File: config.mk
export PLATFORM = asap7
export DESIGN_NAME = poly_shift_reg
export DESIGN_NICKNAME = d
export VERILOG_FILES = /design/src/rtl/poly_shift_pkg.sv /design/src/rtl/poly_shift_ctrl.sv /design/src/rtl/poly_shift_reg.sv
export SDC_FILE = /design/constraint.sdc
export NUM_CORES = 1
export LEC_CHECK = 0
export BUFFER_PORTS_ARGS = -buffer_cell BUFx4_ASAP7_75t_R
export CORE_UTILIZATION = 54
export CORNER = TC
export CTS_BUF_LIST = BUFx2_ASAP7_75t_R
export DETAILED_ROUTE_END_ITERATION = 12
export PLACE_DENSITY_LB_ADDON = 0.25
export SLEW_MARGIN = 25
export SYNTH_ARGS = -nofsm -noshare
export SYNTH_HDL_FRONTEND = slang
export SYNTH_SLANG_ARGS = --single-unit
File: constraint.sdc
# times in ps, capacitances in fF
create_clock -name clk -period 300 [get_ports clk]
set_clock_uncertainty 10 [all_clocks]
set_input_delay 75 -clock clk [delete_from_list [all_inputs] [get_ports clk]]
set_output_delay 75 -clock clk [all_outputs]
set_load 5 [all_outputs]
File: src/rtl/poly_shift_pkg.sv
`default_nettype none
// ============================================================================
// Module      : poly_shift_pkg
// Description : Shared types and constants for the POKEY serial/poly shift
//               engine (FSM state encoding, default 8-bit poly taps and the
//               bit-counter width helper).
// Revision    : 1.0 - initial release
// ============================================================================
package poly_shift_pkg;

    // Transfer sequencer states
    typedef enum logic [1:0] {
        ST_IDLE  = 2'd0,
        ST_SHIFT = 2'd1,
        ST_DONE  = 2'd2
    } state_t;

    // Default feedback taps for the 8-bit poly counter
    localparam logic [7:0] POLY8_TAPS = 8'hB8;

    // Bits needed to hold a count from 0 up to and including width
    function automatic int cnt_width(input int width);
        return $clog2(width + 1);
    endfunction

endpackage : poly_shift_pkg
`default_nettype wire

File: src/rtl/poly_shift_ctrl.sv
`default_nettype none
// ============================================================================
// Module      : poly_shift_ctrl
// Description : Transfer sequencer for poly_shift_reg. IDLE/SHIFT/DONE FSM
//               plus a down-counting bit counter; produces the datapath
//               load/shift strobes and the busy/done flags. Every state
//               change is qualified by the enp slow-clock strobe.
// Revision    : 1.0 - initial release
// ============================================================================
module poly_shift_ctrl
    import poly_shift_pkg::*;
#(
    parameter int WIDTH = 8
) (
    input  logic clk,
    input  logic rst_n,
    input  logic enp,
    input  logic start,
    input  logic load,
    input  logic fb_run,     // free-running poly shift requested while idle
    output logic shift_en,
    output logic load_en,
    output logic busy,
    output logic done
);

    localparam int                   c_cnt_w    = cnt_width(WIDTH);
    localparam logic [c_cnt_w-1:0]   c_cnt_full = c_cnt_w'(WIDTH);
    localparam logic [c_cnt_w-1:0]   c_cnt_one  = c_cnt_w'(1);

    state_t               r_state;
    state_t               w_state_nxt;
    logic [c_cnt_w-1:0]   r_cnt;
    logic [c_cnt_w-1:0]   w_cnt_nxt;

    // State and bit-counter registers; next values already hold when enp=0
    always_ff @(posedge clk or negedge rst_n) begin
        if (!rst_n) begin
            r_state <= ST_IDLE;
            r_cnt   <= '0;
        end else begin
            r_state <= w_state_nxt;
            r_cnt   <= w_cnt_nxt;
        end
    end

    // Next-state, counter and strobe decode; start beats load beats shift/hold
    always_comb begin
        w_state_nxt = r_state;
        w_cnt_nxt   = r_cnt;
        shift_en    = 1'b0;
        load_en     = 1'b0;
        if (enp) begin
            case (r_state)
                ST_IDLE: begin
                    if (start) begin
                        load_en     = 1'b1;
                        w_cnt_nxt   = c_cnt_full;
                        w_state_nxt = ST_SHIFT;
                    end else if (load) begin
                        load_en     = 1'b1;
                    end else if (fb_run) begin
                        shift_en    = 1'b1;
                    end
                end
                ST_SHIFT: begin
                    // start/load are ignored until the transfer finishes
                    shift_en  = 1'b1;
                    w_cnt_nxt = r_cnt - c_cnt_one;
                    if (r_cnt == c_cnt_one) begin
                        w_state_nxt = ST_DONE;
                    end
                end
                ST_DONE: begin
                    if (start) begin
                        // Back-to-back transfer with no idle gap
                        load_en     = 1'b1;
                        w_cnt_nxt   = c_cnt_full;
                        w_state_nxt = ST_SHIFT;
                    end else begin
                        load_en     = load;
                        w_state_nxt = ST_IDLE;
                    end
                end
                default: begin
                    w_state_nxt = ST_IDLE;
                    w_cnt_nxt   = '0;
                end
            endcase
        end
    end

    assign busy = (r_state == ST_SHIFT);
    assign done = (r_state == ST_DONE);

endmodule : poly_shift_ctrl
`default_nettype wire

File: src/rtl/poly_shift_reg.sv
`default_nettype none
// ============================================================================
// Module      : poly_shift_reg
// Description : WIDTH-bit serial shift engine for the POKEY serial/poly
//               datapath. Parallel load, selectable shift direction, and a
//               start/busy/done transfer sequence, all qualified by enp.
//               Optional macro POLY_SHIFT_FB_EN enables LFSR feedback
//               (TAP_MASK) and free-running poly mode while idle.
// Revision    : 1.0 - initial release
// ============================================================================
module poly_shift_reg
    import poly_shift_pkg::*;
#(
    parameter int               WIDTH     = 8,
    parameter int               MSB_FIRST = 0,
    parameter logic [WIDTH-1:0] TAP_MASK  = WIDTH'(POLY8_TAPS)
) (
    input  logic             clk,
    input  logic             rst_n,
    input  logic             enp,
    input  logic             start,
    input  logic             load,
    input  logic [WIDTH-1:0] ld_data,
    input  logic             sin,
    input  logic             fb_en,
    output logic [WIDTH-1:0] q,
    output logic             sout,
    output logic             busy,
    output logic             done
);

    logic [WIDTH-1:0] r_q;
    logic [WIDTH-1:0] w_q_shift;
    logic             w_sin_eff;
    logic             w_fb_run;
    logic             w_shift_en;
    logic             w_load_en;

`ifdef POLY_SHIFT_FB_EN
    // Tapped parity folded into the incoming bit whenever feedback is on
    assign w_sin_eff = sin ^ (fb_en & (^(r_q & TAP_MASK)));
    assign w_fb_run  = fb_en;
`else
    // Feedback absent: fb_en and the tap mask are deliberately left dangling
    logic             w_unused_fb;
    localparam logic [WIDTH-1:0] c_unused_taps = TAP_MASK;
    assign w_unused_fb = fb_en ^ (^c_unused_taps);
    assign w_sin_eff   = sin;
    assign w_fb_run    = 1'b0;
`endif

    generate
        if (MSB_FIRST != 0) begin : g_msb_first
            assign w_q_shift = {r_q[WIDTH-2:0], w_sin_eff};
            assign sout      = r_q[WIDTH-1];
        end else begin : g_lsb_first
            assign w_q_shift = {w_sin_eff, r_q[WIDTH-1:1]};
            assign sout      = r_q[0];
        end
    endgenerate

    poly_shift_ctrl #(
        .WIDTH    (WIDTH)
    ) u_ctrl (
        .clk      (clk),
        .rst_n    (rst_n),
        .enp      (enp),
        .start    (start),
        .load     (load),
        .fb_run   (w_fb_run),
        .shift_en (w_shift_en),
        .load_en  (w_load_en),
        .busy     (busy),
        .done     (done)
    );

    // Shift register: parallel load wins over shifting; strobes already carry enp
    always_ff @(posedge clk or negedge rst_n) begin
        if (!rst_n) begin
            r_q <= '0;
        end else if (w_load_en) begin
            r_q <= ld_data;
        end else if (w_shift_en) begin
            r_q <= w_q_shift;
        end
    end

    assign q = r_q;

endmodule : poly_shift_reg
`default_nettype wire
File: asap7_excerpts/config.mk
# From asap7/config.mk (excerpt)
# The design's config.mk overrides what is set with ?=.
export DONT_USE_CELLS          = *x1p*_ASAP7* *xp*_ASAP7*
export DONT_USE_CELLS          += SDF* ICG*
export MIN_ROUTING_LAYER       ?= M2
export MIN_CLK_ROUTING_LAYER   ?= M4
export MAX_ROUTING_LAYER       ?= M7
File: asap7_excerpts/tech.lef
# From asap7/lef/asap7_tech_1x_201209.lef (excerpt)
LAYER M2
  TYPE ROUTING ;
  DIRECTION HORIZONTAL ;
  WIDTH 0.018 ;
  PITCH 0.045 0.036 ;
END M2
LAYER M3
  TYPE ROUTING ;
  DIRECTION VERTICAL ;
  PITCH 0.036 ;
  WIDTH 0.018 ;
END M3
LAYER M4
  TYPE ROUTING ;
  DIRECTION HORIZONTAL ;
  PITCH 0.048 ;
  WIDTH 0.024 ;
END M4
LAYER M5
  TYPE ROUTING ;
  DIRECTION VERTICAL ;
  PITCH 0.048 ;
  WIDTH 0.024 ;
END M5
LAYER M6
  TYPE ROUTING ;
  DIRECTION HORIZONTAL ;
  PITCH 0.064 ;
  WIDTH 0.032 ;
END M6
LAYER M7
  TYPE ROUTING ;
  DIRECTION VERTICAL ;
  PITCH 0.064 ;
  WIDTH 0.032 ;
  TYPE ROUTING ;
  DIRECTION VERTICAL ;
END M7
# From asap7/lef/asap7sc7p5t_28_R_1x_220121a.lef (excerpt)
SITE asap7sc7p5t
  CLASS CORE ;
  SIZE 0.054 BY 0.270 ;
END asap7sc7p5t
File: asap7_excerpts/setRC.tcl
# From asap7/setRC.tcl (excerpt)
# Resistance in kohm and capacitance in fF, per um of wire. Final timing uses extracted values instead.
set_layer_rc -layer M2 -resistance 4.62311E-02 -capacitance 1.84542E-01
set_layer_rc -layer M3 -resistance 3.63251E-02 -capacitance 1.53955E-01
set_layer_rc -layer M4 -resistance 2.03083E-02 -capacitance 1.89434E-01
set_layer_rc -layer M5 -resistance 1.93005E-02 -capacitance 1.71593E-01
set_layer_rc -layer M6 -resistance 1.18619E-02 -capacitance 1.76146E-01
set_layer_rc -layer M7 -resistance 1.25311E-02 -capacitance 1.47030E-01
set_wire_rc -signal -resistance 3.23151E-02 -capacitance 1.73323E-01
set_wire_rc -clock -resistance 5.13971E-02 -capacitance 1.44549E-01
File: asap7_excerpts/cells.lib
/* Excerpt of the cell library that the flow read, with its values unchanged. Cells: for some kinds
   of gate, the type with the most instances after synthesis (run 1). It also covers part of the
   worst setup path after synthesis (run 1). Some of that path's arcs have their delay table, with
   only the index points near the path's slews and loads. Of an arc's conditions, only those that
   set its delay on the path are kept. Further tables are examples, with their first few index
   points only. Units and nominal conditions, the same in each file, are given once. Everything else
   is left out. */
/* asap7/lib/NLDM/asap7sc7p5t_AO_RVT_TT_nldm_211120.lib.gz */
library (asap7sc7p5t_AO_RVT_TT_nldm_211120) {
  delay_model : table_lookup;
  capacitive_load_unit (1,ff);
  leakage_power_unit : "1pW";
  time_unit : "1ps";
  voltage_unit : "1V";
  nom_temperature : 25;
  nom_voltage : 0.7;
  operating_conditions (PVT_0P7V_25C) {
    process : 1;
    temperature : 25;
    voltage : 0.7;
  }
  lu_table_template (delay_template_7x7_x1) {
    variable_1 : input_net_transition;
    variable_2 : total_output_net_capacitance;
  }
  cell (AOI21x1_ASAP7_75t_R) {
    area : 0.11664;
    leakage_power () {
      value : 126.959;
    }
    pin (Y) {
      direction : output;
      function : "(!A1 * !B) + (!A2 * !B)";
      max_capacitance : 23.04;
      timing () {
        related_pin : "B";
        timing_sense : negative_unate;
        timing_type : combinational;
        when : "(A1 * !A2)";
        cell_rise (delay_template_7x7_x1) {
          index_1 ("10, 20, 40");
          index_2 ("0.36, 0.72");
          values ( \
            "10.3047, 11.7541", \
            "13.0771, 14.8806", \
            "16.8376, 19.17" \
          );
        }
      }
    }
    pin (A1) {
      direction : input;
      capacitance : 1.11252;
    }
    pin (A2) {
      direction : input;
      capacitance : 0.963289;
    }
    pin (B) {
      direction : input;
      capacitance : 1.13437;
    }
  }
}
/* asap7/lib/NLDM/asap7sc7p5t_INVBUF_RVT_TT_nldm_220122.lib.gz */
library (asap7sc7p5t_INVBUF_RVT_TT_nldm_211120) {
  lu_table_template (delay_template_7x7_x1) {
    variable_1 : input_net_transition;
    variable_2 : total_output_net_capacitance;
  }
  cell (BUFx12f_ASAP7_75t_R) {
    area : 0.26244;
    pin (Y) {
      direction : output;
      function : "A";
      max_capacitance : 368.64;
      timing () {
        related_pin : "A";
        timing_sense : positive_unate;
        timing_type : combinational;
        cell_fall (delay_template_7x7_x1) {
          index_1 ("10, 20");
          index_2 ("5.76, 11.52, 23.04");
          values ( \
            "18.1214, 20.4883, 24.4453", \
            "21.6225, 23.9807, 27.9103" \
          );
        }
      }
    }
    pin (A) {
      direction : input;
      capacitance : 2.34288;
    }
  }
  cell (BUFx6f_ASAP7_75t_R) {
    area : 0.1458;
    pin (Y) {
      direction : output;
      function : "A";
      max_capacitance : 184.32;
      timing () {
        related_pin : "A";
        timing_sense : positive_unate;
        timing_type : combinational;
        cell_fall (delay_template_7x7_x1) {
          index_1 ("5, 10, 20, 40");
          index_2 ("5.76, 11.52");
          values ( \
            "18.1043, 21.8641", \
            "19.9362, 23.7036", \
            "23.4789, 27.2467", \
            "29.6023, 33.501" \
          );
        }
      }
    }
    pin (A) {
      direction : input;
      capacitance : 1.20287;
    }
  }
  cell (INVx1_ASAP7_75t_R) {
    area : 0.04374;
    leakage_power () {
      value : 51.1588;
    }
    pin (Y) {
      direction : output;
      function : "!A";
      max_capacitance : 46.08;
    }
    pin (A) {
      direction : input;
      capacitance : 0.619928;
    }
  }
}
/* asap7/lib/NLDM/asap7sc7p5t_OA_RVT_TT_nldm_211120.lib.gz */
library (asap7sc7p5t_OA_RVT_TT_nldm_211120) {
  lu_table_template (delay_template_7x7_x1) {
    variable_1 : input_net_transition;
    variable_2 : total_output_net_capacitance;
  }
  cell (OA211x2_ASAP7_75t_R) {
    area : 0.11664;
    leakage_power () {
      value : 158.446;
    }
    pin (Y) {
      direction : output;
      function : "(A1 * B * C) + (A2 * B * C)";
      max_capacitance : 92.16;
      timing () {
        related_pin : "A2";
        timing_sense : positive_unate;
        timing_type : combinational;
        cell_fall (delay_template_7x7_x1) {
          index_1 ("5, 10");
          index_2 ("1.44, 2.88, 5.76");
          values ( \
            "31.5578, 35.5282, 41.8861", \
            "32.887, 36.8456, 43.1907" \
          );
        }
      }
    }
    pin (A1) {
      direction : input;
      capacitance : 0.488092;
    }
    pin (A2) {
      direction : input;
      capacitance : 0.516908;
    }
    pin (B) {
      direction : input;
      capacitance : 0.393812;
    }
    pin (C) {
      direction : input;
      capacitance : 0.404454;
    }
  }
}
/* asap7/lib/NLDM/asap7sc7p5t_SEQ_RVT_TT_nldm_220123.lib */
library (asap7sc7p5t_SEQ_RVT_TT_nldm_220123) {
  lu_table_template (delay_template_7x7) {
    variable_1 : input_net_transition;
    variable_2 : total_output_net_capacitance;
  }
  power_lut_template (passive_power_template_7x1) {
    variable_1 : input_transition_time;
  }
  cell (DFFASRHQNx1_ASAP7_75t_R) {
    area : 0.37908;
    leakage_power () {
      value : 288.555;
    }
    pin (QN) {
      direction : output;
      function : "IQN";
      max_capacitance : 46.08;
      timing () {
        related_pin : "CLK";
        timing_sense : non_unate;
        timing_type : rising_edge;
        cell_fall (delay_template_7x7) {
          index_1 ("5, 10, 20");
          index_2 ("2.88, 5.76");
          values ( \
            "67.2161, 80.6453", \
            "68.9454, 82.3745", \
            "72.3062, 85.7377" \
          );
        }
      }
    }
    pin (CLK) {
      direction : input;
      capacitance : 0.462899;
      internal_power () {
        when : "(!D * !RESETN * !SETN * !QN)";
        rise_power (passive_power_template_7x1) {
          index_1 ("5, 10, 20");
          values ( \
            "0.267014, 0.264108, 0.259228" \
          );
        }
      }
    }
    pin (D) {
      direction : input;
      capacitance : 0.561679;
    }
    pin (RESETN) {
      direction : input;
      capacitance : 0.73979;
    }
    pin (SETN) {
      direction : input;
      capacitance : 1.07945;
    }
    ff (IQN,IQNN) {
      clear : "!SETN";
      clocked_on : "CLK";
      next_state : "!D";
      preset : "!RESETN";
    }
  }
}
Use of the excerpt's cells after synthesis (run 1)
{ "synth_cells_by_type": {"columns": ["cell_type", "n", "area_um2"], "rows": [
  ["INVx1", 17, 0.744],
  ["DFFASRHQNx1", 14, 5.307],
  ["OA211x2", 10, 1.166],
  ["AOI21x1", 9, 1.050],
  ["BUFx12f", 1, 0.262],
  ["BUFx6f", 1, 0.146],
  ["types not in the excerpt (13)", 36, 3.339],
  ["total", 88, 12.014]
]} }

Slew, load and delay along the worst setup path after synthesis (run 1)
Ideal clock, no wire load.
{ "synth_path_start": {"path_type": "reg2reg", "launch_clk_at_ps": 0.0} }
{ "synth_arcs": {"columns": ["cell_type", "arc", "edges", "input_transition_ps", "fanout", "load_fF", "cell_delay_ps"], "rows": [
  ["DFFASRHQNx1", "CLK -> QN", "rise -> fall", 0.0, 7, 3.52, 68.5],
  ["OA211x2", "C -> Y", "fall -> fall", 42.3, 1, 1.20, 49.9],
  ["BUFx6f", "A -> Y", "fall -> fall", 14.9, 7, 8.28, 23.3],
  ["BUFx12f", "A -> Y", "fall -> fall", 14.1, 10, 6.12, 19.7],
  ["OA211x2", "A2 -> Y", "fall -> fall", 8.8, 1, 1.13, 31.7],
  ["AOI21x1", "B -> Y", "fall -> rise", 14.5, 1, 0.56, 12.5]
]} }
{ "synth_capture": {"t_arrival_ps": 205.6, "t_required_ps": 261.5, "setup_slack_ps": 55.9} }

==> flow_summary_export.csv, run 1 <==
group,metric,value,unit
finish,fin_area,15.8,um^2
die,num_rows,17,
timing,tightest_slew,86.3,ps
critical_path,worstPathRequired,215,ps
placement,io_buffers,24,
timing,fin_tns_setup,0,ps
synthesis,syn_area_per_cell,0.137,um^2
placement,place_hpwl,176,um
critical_path,worst_ep_arrival_time,205,ps
outcome,status,"completed",
global_routing,grt_pass1_wl,376,um
synthesis,synth_most_common_cell,"INVx1",
pwr,vdd_drop_max,7.08,mV
routing,dr.pass1.iters,4,
die,die_h,6.72,um
synthesis,netlist_top_cells_area,"DFFASRHQNx1, OA211x2, AOI21x1",
timing,final.min_clock_period,290,ps
clocking,cts.path.max_buffers,2,
die,core,21.3,um^2
hold_path,hp-class,"primary input to asynchronous set/reset pin",
finish,areaGrowthSynthToFinish,31.8,%
critical_path,cp_num_buf_inv,2,
clocking,clkLatencyLatePin,44,ps
global_routing,top_usage_layer,"M3",
critical_path,cpPeakStageDelay,67,ps
global_routing,grt_use_m4,2.72,%
critical_path,cp_top_family,"flip-flops",
timing,finalMaxSlewViolations,0,
routing,wirelength,222,um
timing,grt_setup_unrepaired,"false",
routing,dr.first_iter.drc_count,6,
routing,ant_nets,0,
global_routing,m2_usage,12.8,%
timing,hold_viol,0,
timing,setup_viol_count_final,0,
routing,drc,0,
die,start_util,56.4,%
die,dieArea,45.1,um^2
synthesis,ys_seq_area_share,44.2,%
synthesis,synthFlopType,"DFFASRHQNx1",
job,max_cap_viol_count,0,
global_routing,gr-usage-all-layers,6.64,%
synthesis,ys_async_sr_fraction,100,%
routing,num_vias,915,
synthesis,synth_cells,88,
finish,diodes,0,
placement,gp_congestion,0.471,
global_routing,grt_pass1_vias,921,
pwr,power_density,20100,nW/um^2
clocking,clk_pin_slew,27,ps
global_routing,grt_use_m3,13.0,%
routing,wire_per_inst,1.39,um
pwr,power_leakage,10.8,nW
global_routing,grt_max_degree,17,
critical_path,end_kind,"output pin",
clocking,h-tree-depth,1,
finish,drive_gt1_share,38.1,%
clocking,cts_inserted_buffers,3,
global_routing,grt_overflow,0,
clocking,cts_resized,0,
die,fp.dieW,6.72,um
critical_path,crit_chain,"INVx1 > AND2x2 > BUFx4",
die,ioPinCount,26,
timing,timing.fmax,3450,MHz
synthesis,syn_area,12.0,um^2
critical_path,start_kind,"flop",
clocking,cts_hold_buf,0,
clocking,cts_setup_buffers,1,
critical_path,r2r_start,"u_ctrl.r_state[0]",
critical_path,ff2ff_setup_slack,47,ps
placement,dpl_cell_area,15.5,um^2
placement,pre_cts_ws,27.7,ps
finish,final_nets,142,
timing,slew_headroom,73.0,%
critical_path,crit_type,"flop to output pin",
synthesis,yosys-top-cells-count,"INVx1, DFFASRHQNx1, OA211x2",
finish,fill_cells,119,
clocking,root_buffer,"BUFx2",
critical_path,critical_path.slowest_cell,"DFFASRHQNx1",
synthesis,ys_ff_latch,14,
routing,vias_per_cell,5.72,
critical_path,path_max_fanout,6,
critical_path,cp-startpoint,"u_ctrl.r_state[0]",
synthesis,synth_top_area_share,44.2,%
timing,setup_ws,9.81,ps
synthesis,synth_warnings,1,
synthesis,synth_area_leader_cell,"DFFASRHQNx1",
clocking,cts.sinks,14,
synthesis,synth_cell_type_count,19,
clocking,cts_tree,"done",
timing,fin_crit_sh,96.7,%
## path summary, 6_finish.rpt
| kind | endpoint | depth (start not counted) |
|---|---|---|
| worst max-delay path | busy | 3 |
| worst max register to register | q[6] | 4 |
| min in group clk | q[0] | 1 |
| worst min register to register | q[0] | 1 |
| max in group asynchronous | q[4] | 1 |
| worst min-delay path | q[3] | 1 |
## layout by cell type, fill, tap and decap left out, drive strengths merged, types with 2 or more instances in the layout
cell type / n
AND2: 4
AND3: 4
AO21: 7
AO32: 2
AOI21: 9
BUF: 28
DFFASRHQN: 14
INV: 18
NAND2: 9
OA211: 10
OR2: 2
TIEHI: 14
## where the power goes
group          leakage (nW)  internal [mW]  switching (mW)
Combinational          8.10         0.0815          0.0922
Sequential             2.47         0.0892          0.0245
Clock                 0.256         0.0112          0.0191
Total                  10.8          0.182           0.136
## sequential cells by signal, summed over array words and instances (netlist names)
name and flops:
u_ctrl.r_cnt 4, u_ctrl.r_state 2, q 8
## routing by layer
layer	up-vias	routed length, um
M2	484	71
M3	57	107
M5	0	19
M4	18	23
M7	-	0
M1	356	-
M6	0	0
## through the flow
stage / utilization (%) / power (mW) / hold WS, ps / instances
final: 74.3 / 0.318 / 19.0 / 160
after global routing: 74.3 / 0.328 / 17.3 / 160
after CTS: 74.3 / 0.318 / 18.7 / 160
after detailed placement: 72.6 / 0.287 / 48.5 / 155
after global placement: 72.6 / 0.283 / 48.3 / 155
after floorplan: - / 0.243 / 43.8 / 101
## cell type report
cell class	instances	area [um^2]	share of cell area, %
multi-input cells	52	5.37	33.9
flip-flops and latches	14	5.31	33.5
repair buffers	25	2.54	16.0
clock buffers	3	0.219	1.38
inverters	17	0.744	4.70
clock inverters	1	0.0583	0.368
tie cells	14	0.612	3.87
well taps	34	0.991	6.26
## kinds of logic after synthesis
kind of cell	after synthesis	synth area share, %
other	1	0.364
and+or+nand+nor	20	14.7
buffers and inverters	21	10.8
DFF	14	44.2
xor gates and xnor gates	1	1.33
AOI/OAI and AO/OA	31	28.6
Note: power is estimated with default switching activity, not from simulation.
==> run 2: changes to the inputs <==
--- a/config.mk
+++ b/config.mk
@@ -5,11 +5,13 @@
 export SDC_FILE = /design/constraint.sdc
 export NUM_CORES = 1
 export LEC_CHECK = 0
+export ABC_CLOCK_PERIOD_IN_PS = 260
 export BUFFER_PORTS_ARGS = -buffer_cell BUFx4_ASAP7_75t_R
-export CORE_UTILIZATION = 54
+export CORE_UTILIZATION = 49
 export CORNER = TC
 export CTS_BUF_LIST = BUFx2_ASAP7_75t_R
 export DETAILED_ROUTE_END_ITERATION = 12
+export MAX_ROUTING_LAYER = M5
 export PLACE_DENSITY_LB_ADDON = 0.25
 export SLEW_MARGIN = 25
 export SYNTH_ARGS = -nofsm -noshare
==> constraint.sdc (replaced) <==
# times in ps, capacitances in fF
create_clock -name clk -period 260 [get_ports clk]
set_clock_uncertainty 10 [all_clocks]
set_input_delay 65 -clock clk [delete_from_list [all_inputs] [get_ports clk]]
set_output_delay 65 -clock clk [all_outputs]
set_load 5 [all_outputs]
==> run 2 against run 1 <==
- first-iteration DRC count up 100%
- sequential cell count unchanged
- combinational power up 26%
- highest routed layer unchanged
- global-route usage up 0.80 points
- largest cell class unchanged
- count of clock-buffer cells in the layout unchanged
- sequential share of layout area down 1.6 points
==> flow_summary_export.csv, run 2 (synthesis gave the netlist of run 1 again) <==
group,metric,value,unit
global_routing,grt_pass1_wl,371,um
critical_path,crit_chain,"INVx1 > AND2x2 > BUFx6f",
die,num_rows,18,
outcome,status,"completed",
clocking,clk_pin_slew,26,ps
critical_path,cpPeakStageDelay,73,ps
pwr,power,385,uW
critical_path,end_kind,"output pin",
clocking,clkLatencyLatePin,43,ps
critical_path,r2r_end,"q[2]",
placement,place_hpwl,170,um
critical_path,reg2regPathDepth,5,
finish,largest_reg_flops,8,
routing,drc,0,
critical_path,start_kind,"flop",
finish,multi_input_area,5.42,um^2
clocking,cts_tree,"done",
clocking,cts_inserted_buffers,3,
pwr,p_int,224,uW
die,fp.dieW,6.95,um
finish,final_nets,149,
finish,utilization,69.6,%
placement,place_inst,160,
critical_path,worstPathRequired,185,ps
finish,drive_gt1_share,41.4,%
clocking,h-tree-depth,1,
critical_path,r2r_start,"u_ctrl.r_state[1]",
finish,diodes,0,
timing,slew_headroom,71.8,%
finish,areaGrowthSynthToFinish,38.3,%
finish,final_common_cell,"BUFx4",
pwr,p_clk_share,8.9,%
critical_path,cp-startpoint,"u_ctrl.r_state[1]",
die,dieArea,48.3,um^2
timing,final.min_clock_period,255,ps
timing,fin_crit_sh,98.3,%
routing,wire_per_inst,1.33,um
hold_path,hp-class,"primary input to asynchronous set/reset pin",
global_routing,grt_overflow,0,
global_routing,grt_pass1_vias,933,
timing,hold_viol,0,
critical_path,ff2ff_setup_slack,6,ps
pwr,power_leakage,11.9,nW
timing,hold_ws,9.96,ps
die,die_h,6.95,um
timing,tightest_slew,90.3,ps
placement,gp_congestion,0.502,
pwr,power_density,23200,nW/um^2
routing,dr.first_iter.drc_count,12,
die,ioPinCount,26,
clocking,cts.sinks,14,
finish,fill_cells,133,
pwr,p_sw,161,uW
clocking,root_buffer,"BUFx2",
routing,num_vias,948,
finish,fin_cells,169,
timing,setup_viol_count_final,0,
clocking,cts.path.max_buffers,2,
timing,grt_setup_unrepaired,"true",
pwr,vdd_drop_max,10.1,mV
die,start_util,50.3,%
job,max_cap_viol_count,0,
pwr,pwr-share-comb,57.0,%
pwr,switching_share,41.8,%
critical_path,critical_path.slowest_cell,"DFFASRHQNx1",
placement,io_buffers,24,
die,core,23.9,um^2
routing,ant_nets,0,
timing,timing.fmax,3910,MHz
critical_path,crit_type,"flop to output pin",
critical_path,worst_ep_arrival_time,181,ps
global_routing,gr-usage-all-layers,7.44,%
pwr,seqPwrFrac,34.1,%
global_routing,grt_max_degree,17,
routing,vias_per_cell,5.61,
critical_path,path_max_fanout,3,
finish,regArea,5.31,um^2
clocking,cts_hold_buf,0,
finish,final_cell_mix,"BUFx4, INVx1, DFFASRHQNx1, TIEHIx1, OA211x2",
routing,wirelength,225,um
timing,finalMaxSlewViolations,0,
routing,dr.pass1.iters,4,
[run 2: worst max-delay path: cells and delay by family (launching register included)]
family	cells	cell delay, ps
buffers and inverters	2	41
DFF	1	73
and+or+nand+nor	1	24
[run 2: power groups by stage]
stage	Clock, mW	Combinational [mW]	Sequential (mW)
6_report	0.0341	0.220	0.131
2_1_floorplan	0	0.149	0.131
3_5_place_dp	0	0.203	0.134
3_3_place_gp	0	0.200	0.133
4_1_cts	0.0345	0.213	0.131
5_1_grt	0.0364	0.226	0.133
[run 2: worst max path at each step]
| stage | slack (ps) | cells after the start | end |
|---|---|---|---|
| 4_1_cts | 2 | 3 | done |
| 5_1_grt | -1 | 3 | done |
| 6_report | 5 | 3 | done |
| 3_5_place_dp | 8 | 5 | q[2] |
| 3_3_place_gp | 9 | 5 | q[2] |
| 2_1_floorplan | 16 | 5 | q[0] |
[run 2: area by class of cell]
class	instances	share of cell area, %
tie cells	14	3.68
clock buffers	3	1.32
clock inverters	1	0.351
multi-input cells	52	32.6
inverters	17	4.47
repair buffers	32	19.3
well taps	36	6.32
flip-flops and latches	14	31.9
[run 2: layer usage]
layer | vias up | wire, um | GRT usage (%)
M1 | 370 | - | -
M2 | 503 | 82 | 11.6
M3 | 59 | 116 | 12.4
M4 | 16 | 18 | 1.87
M5 | 0 | 7 | 1.83
M6 | 0 | 0 | -
M7 | - | 0 | -
[run 2: what timing repair did]
item                                    in CTS  in global routing
pin swaps                                    0                  1
hold endpoints to repair                     0                  0
gates resized for setup                      3                  1
endpoints found under the setup margin       2                  2
setup buffers                                3                  2
[run 2: through the flow]
| stage | cell area (um^2) | setup slack, ps | TNS, ps |
|---|---|---|---|
| after detailed placement | 15.8 | 7.82 | 0 |
| final | 16.6 | 4.50 | 0 |
| after global routing | 16.6 | -0.977 | -0.977 |
| after floorplan | 12.6 | 15.9 | 0 |
| after CTS | 16.4 | 2.06 | 0 |
| after global placement | 15.8 | 8.65 | 0 |
==> run 3: changes to the inputs <==
--- a/config.mk
+++ b/config.mk
@@ -7,12 +7,14 @@
 export LEC_CHECK = 0
 export ABC_CLOCK_PERIOD_IN_PS = 260
 export BUFFER_PORTS_ARGS = -buffer_cell BUFx4_ASAP7_75t_R
+export CORE_MARGIN = 1
 export CORE_UTILIZATION = 49
 export CORNER = TC
 export CTS_BUF_LIST = BUFx2_ASAP7_75t_R
 export DETAILED_ROUTE_END_ITERATION = 12
 export MAX_ROUTING_LAYER = M5
 export PLACE_DENSITY_LB_ADDON = 0.25
+export RECOVER_POWER = 50
 export SLEW_MARGIN = 25
 export SYNTH_ARGS = -nofsm -noshare
 export SYNTH_HDL_FRONTEND = slang
==> run 3 against run 2 <==
- utilization down 0.12 points
- register-to-register slack barely moved
- clock power is essentially flat
- worst setup slack about the same
- critical path depth is the same
- sequential cell count unchanged
- final cell count stayed put
- sequential share of layout area is 0.056 points higher
- critical endpoint unchanged
- fmax hardly changed
- combinational power barely moved
- global-route usage is the same
- via count is 0.21% higher
==> flow_summary_export.csv, run 3 (synthesis gave the netlist of run 1 again) <==
group,metric,value,unit
pwr,seqPwrFrac,34.1,%
routing,wl_m4,18,um
clocking,cts.path.max_buffers,2,
timing,fin_crit_sh,98.3,%
pwr,p_int,224,uW
routing,num_vias,950,
placement,place_hpwl,170,um
finish,areaGrowthSynthToFinish,38.1,%
die,dieArea,48.3,um^2
timing,grt_setup_unrepaired,"true",
die,die_h,6.95,um
pwr,p_clk_share,8.9,%
clocking,clk_pin_slew,26,ps
timing,final.min_clock_period,255,ps
clocking,clkLatencyLatePin,43,ps
placement,dpl_cell_area,15.8,um^2
critical_path,critical_path.slowest_cell,"DFFASRHQNx1",
placement,place_inst,160,
clocking,cts_tree,"done",
timing,hold_viol,0,
placement,gp_congestion,0.502,
timing,timing.fmax,3910,MHz
finish,fin_area,16.6,um^2
timing,finalMaxSlewViolations,0,
routing,dr.pass1.iters,4,
die,num_rows,18,
timing,slew_headroom,71.7,%
outcome,status,"completed",
pwr,p_sw,161,uW
finish,largest_reg_flops,8,
finish,fin_cells,169,
routing,wire_per_inst,1.33,um
finish,final_nets,149,
global_routing,grt_overflow,0,
critical_path,cpPeakStageDelay,73,ps
clocking,root_buffer,"BUFx2",
routing,drc,0,
critical_path,worst_ep_arrival_time,180,ps
pwr,vdd_drop_max,10.1,mV
finish,utilization,69.5,%
routing,ant_nets,0,
placement,io_buffers,24,
finish,final_cell_mix,"BUFx4, INVx1, DFFASRHQNx1, TIEHIx1, OA211x2",
critical_path,path_max_fanout,3,
pwr,switching_share,41.8,%
critical_path,crit_chain,"INVx1 > AND2x2 > BUFx6f",
pwr,power_leakage,11.9,nW
critical_path,end_kind,"output pin",
global_routing,grt_pass1_vias,933,
clocking,cts.sinks,14,
die,core,23.9,um^2
finish,final_common_cell,"BUFx4",
finish,drive_gt1_share,41.4,%
timing,fin_tns_setup,0,ps
clocking,h-tree-depth,1,
critical_path,start_kind,"flop",
routing,m2_length,82,um
critical_path,crit_type,"flop to output pin",
timing,setup_viol_count_final,0,
critical_path,worstPathRequired,185,ps
routing,wirelength,225,um
routing,vias_per_cell,5.62,
die,ioPinCount,26,
routing,wl_m3,116,um
hold_path,hp-class,"primary input to asynchronous set/reset pin",
timing,tightest_slew,90.6,ps
global_routing,gr-usage-all-layers,7.44,%
die,start_util,50.3,%
finish,diodes,0,
pwr,pwr-share-comb,57.0,%
pwr,power,385,uW
job,max_cap_viol_count,0,
die,fp.dieW,6.95,um
clocking,cts_inserted_buffers,3,
global_routing,grt_pass1_wl,371,um
pwr,power_density,23200,nW/um^2
routing,dr.first_iter.drc_count,12,
global_routing,grt_max_degree,17,
==> run 3: changes by cell type in the layout (fill, tap and decap cells not counted) <==
cell and change:
BUFx2 +1, BUFx4 -1
==> run 3: per-stage QoR <==
step | setup WS, ps | hold slack (ps)
2_1_floorplan | 15.9 | 33.8
6_report | 4.51 | 11.4
4_1_cts | 2.06 | 10.0
3_3_place_gp | 8.65 | 47.9
3_5_place_dp | 7.82 | 48.1
5_1_grt | -0.977 | 11.2
==> run 3: layout make-up <==
class	count	area [um^2]
Clock buffer	3	0.219
Clock inverter	1	0.0583
Fill cell	133	7.29
Inverter	17	0.744
Multi-Input combinational cell	52	5.42
Sequential cell	14	5.31
Tap cell	36	1.05
Tie cell	14	0.612
Timing Repair Buffer	32	3.18
==> run 3: power by group through the flow <==
| stage | clock [mW] | sequential (mW) | combinational [mW] |
|---|---|---|---|
| after floorplan | 0 | 0.131 | 0.149 |
| after global placement | 0 | 0.133 | 0.200 |
| after detailed placement | 0 | 0.134 | 0.203 |
| after CTS | 0.0345 | 0.131 | 0.213 |
| after global routing | 0.0364 | 0.133 | 0.226 |
| final | 0.0341 | 0.131 | 0.219 |
==> run 3: layer usage <==
layer,up-vias,GRT usage [%],part of all wire (%)
M1,370,-,-
M2,505,11.6,36
M3,59,12.4,52
M4,16,1.87,8.0
M5,0,1.83,3.1
M6,0,-,0
M7,-,-,0
==> run 3: worst paths after layout <==
path                       cells past startpoint  slack (ps)              end               from
setup / recovery                               3           5             done  u_ctrl.r_state[1]
hold / removal                                 1          11  u_ctrl.r_cnt[2]              rst_n
setup reg to reg                               5           6             q[2]  u_ctrl.r_state[1]
hold reg to reg                                1          46             q[0]               q[0]
max in group asynchronous                      1         208             q[0]              rst_n
min in group clk                               1          46             q[0]               q[0]
==> run 3: worst max-delay path, delay by kind of cell (launching register included) <==
family                 cells  cell delay (ps)
flip-flops                 1               73
buffers and inverters      2               41
AND/OR/NAND/NOR            1               24
==> run 3: timing repair <==
action,in CTS,in global routing
pin swaps,0,1
gates resized for setup,3,1
setup endpoints to repair,2,2
hold buffers,0,0
setup buffers,3,2
endpoints found under the hold margin,0,0
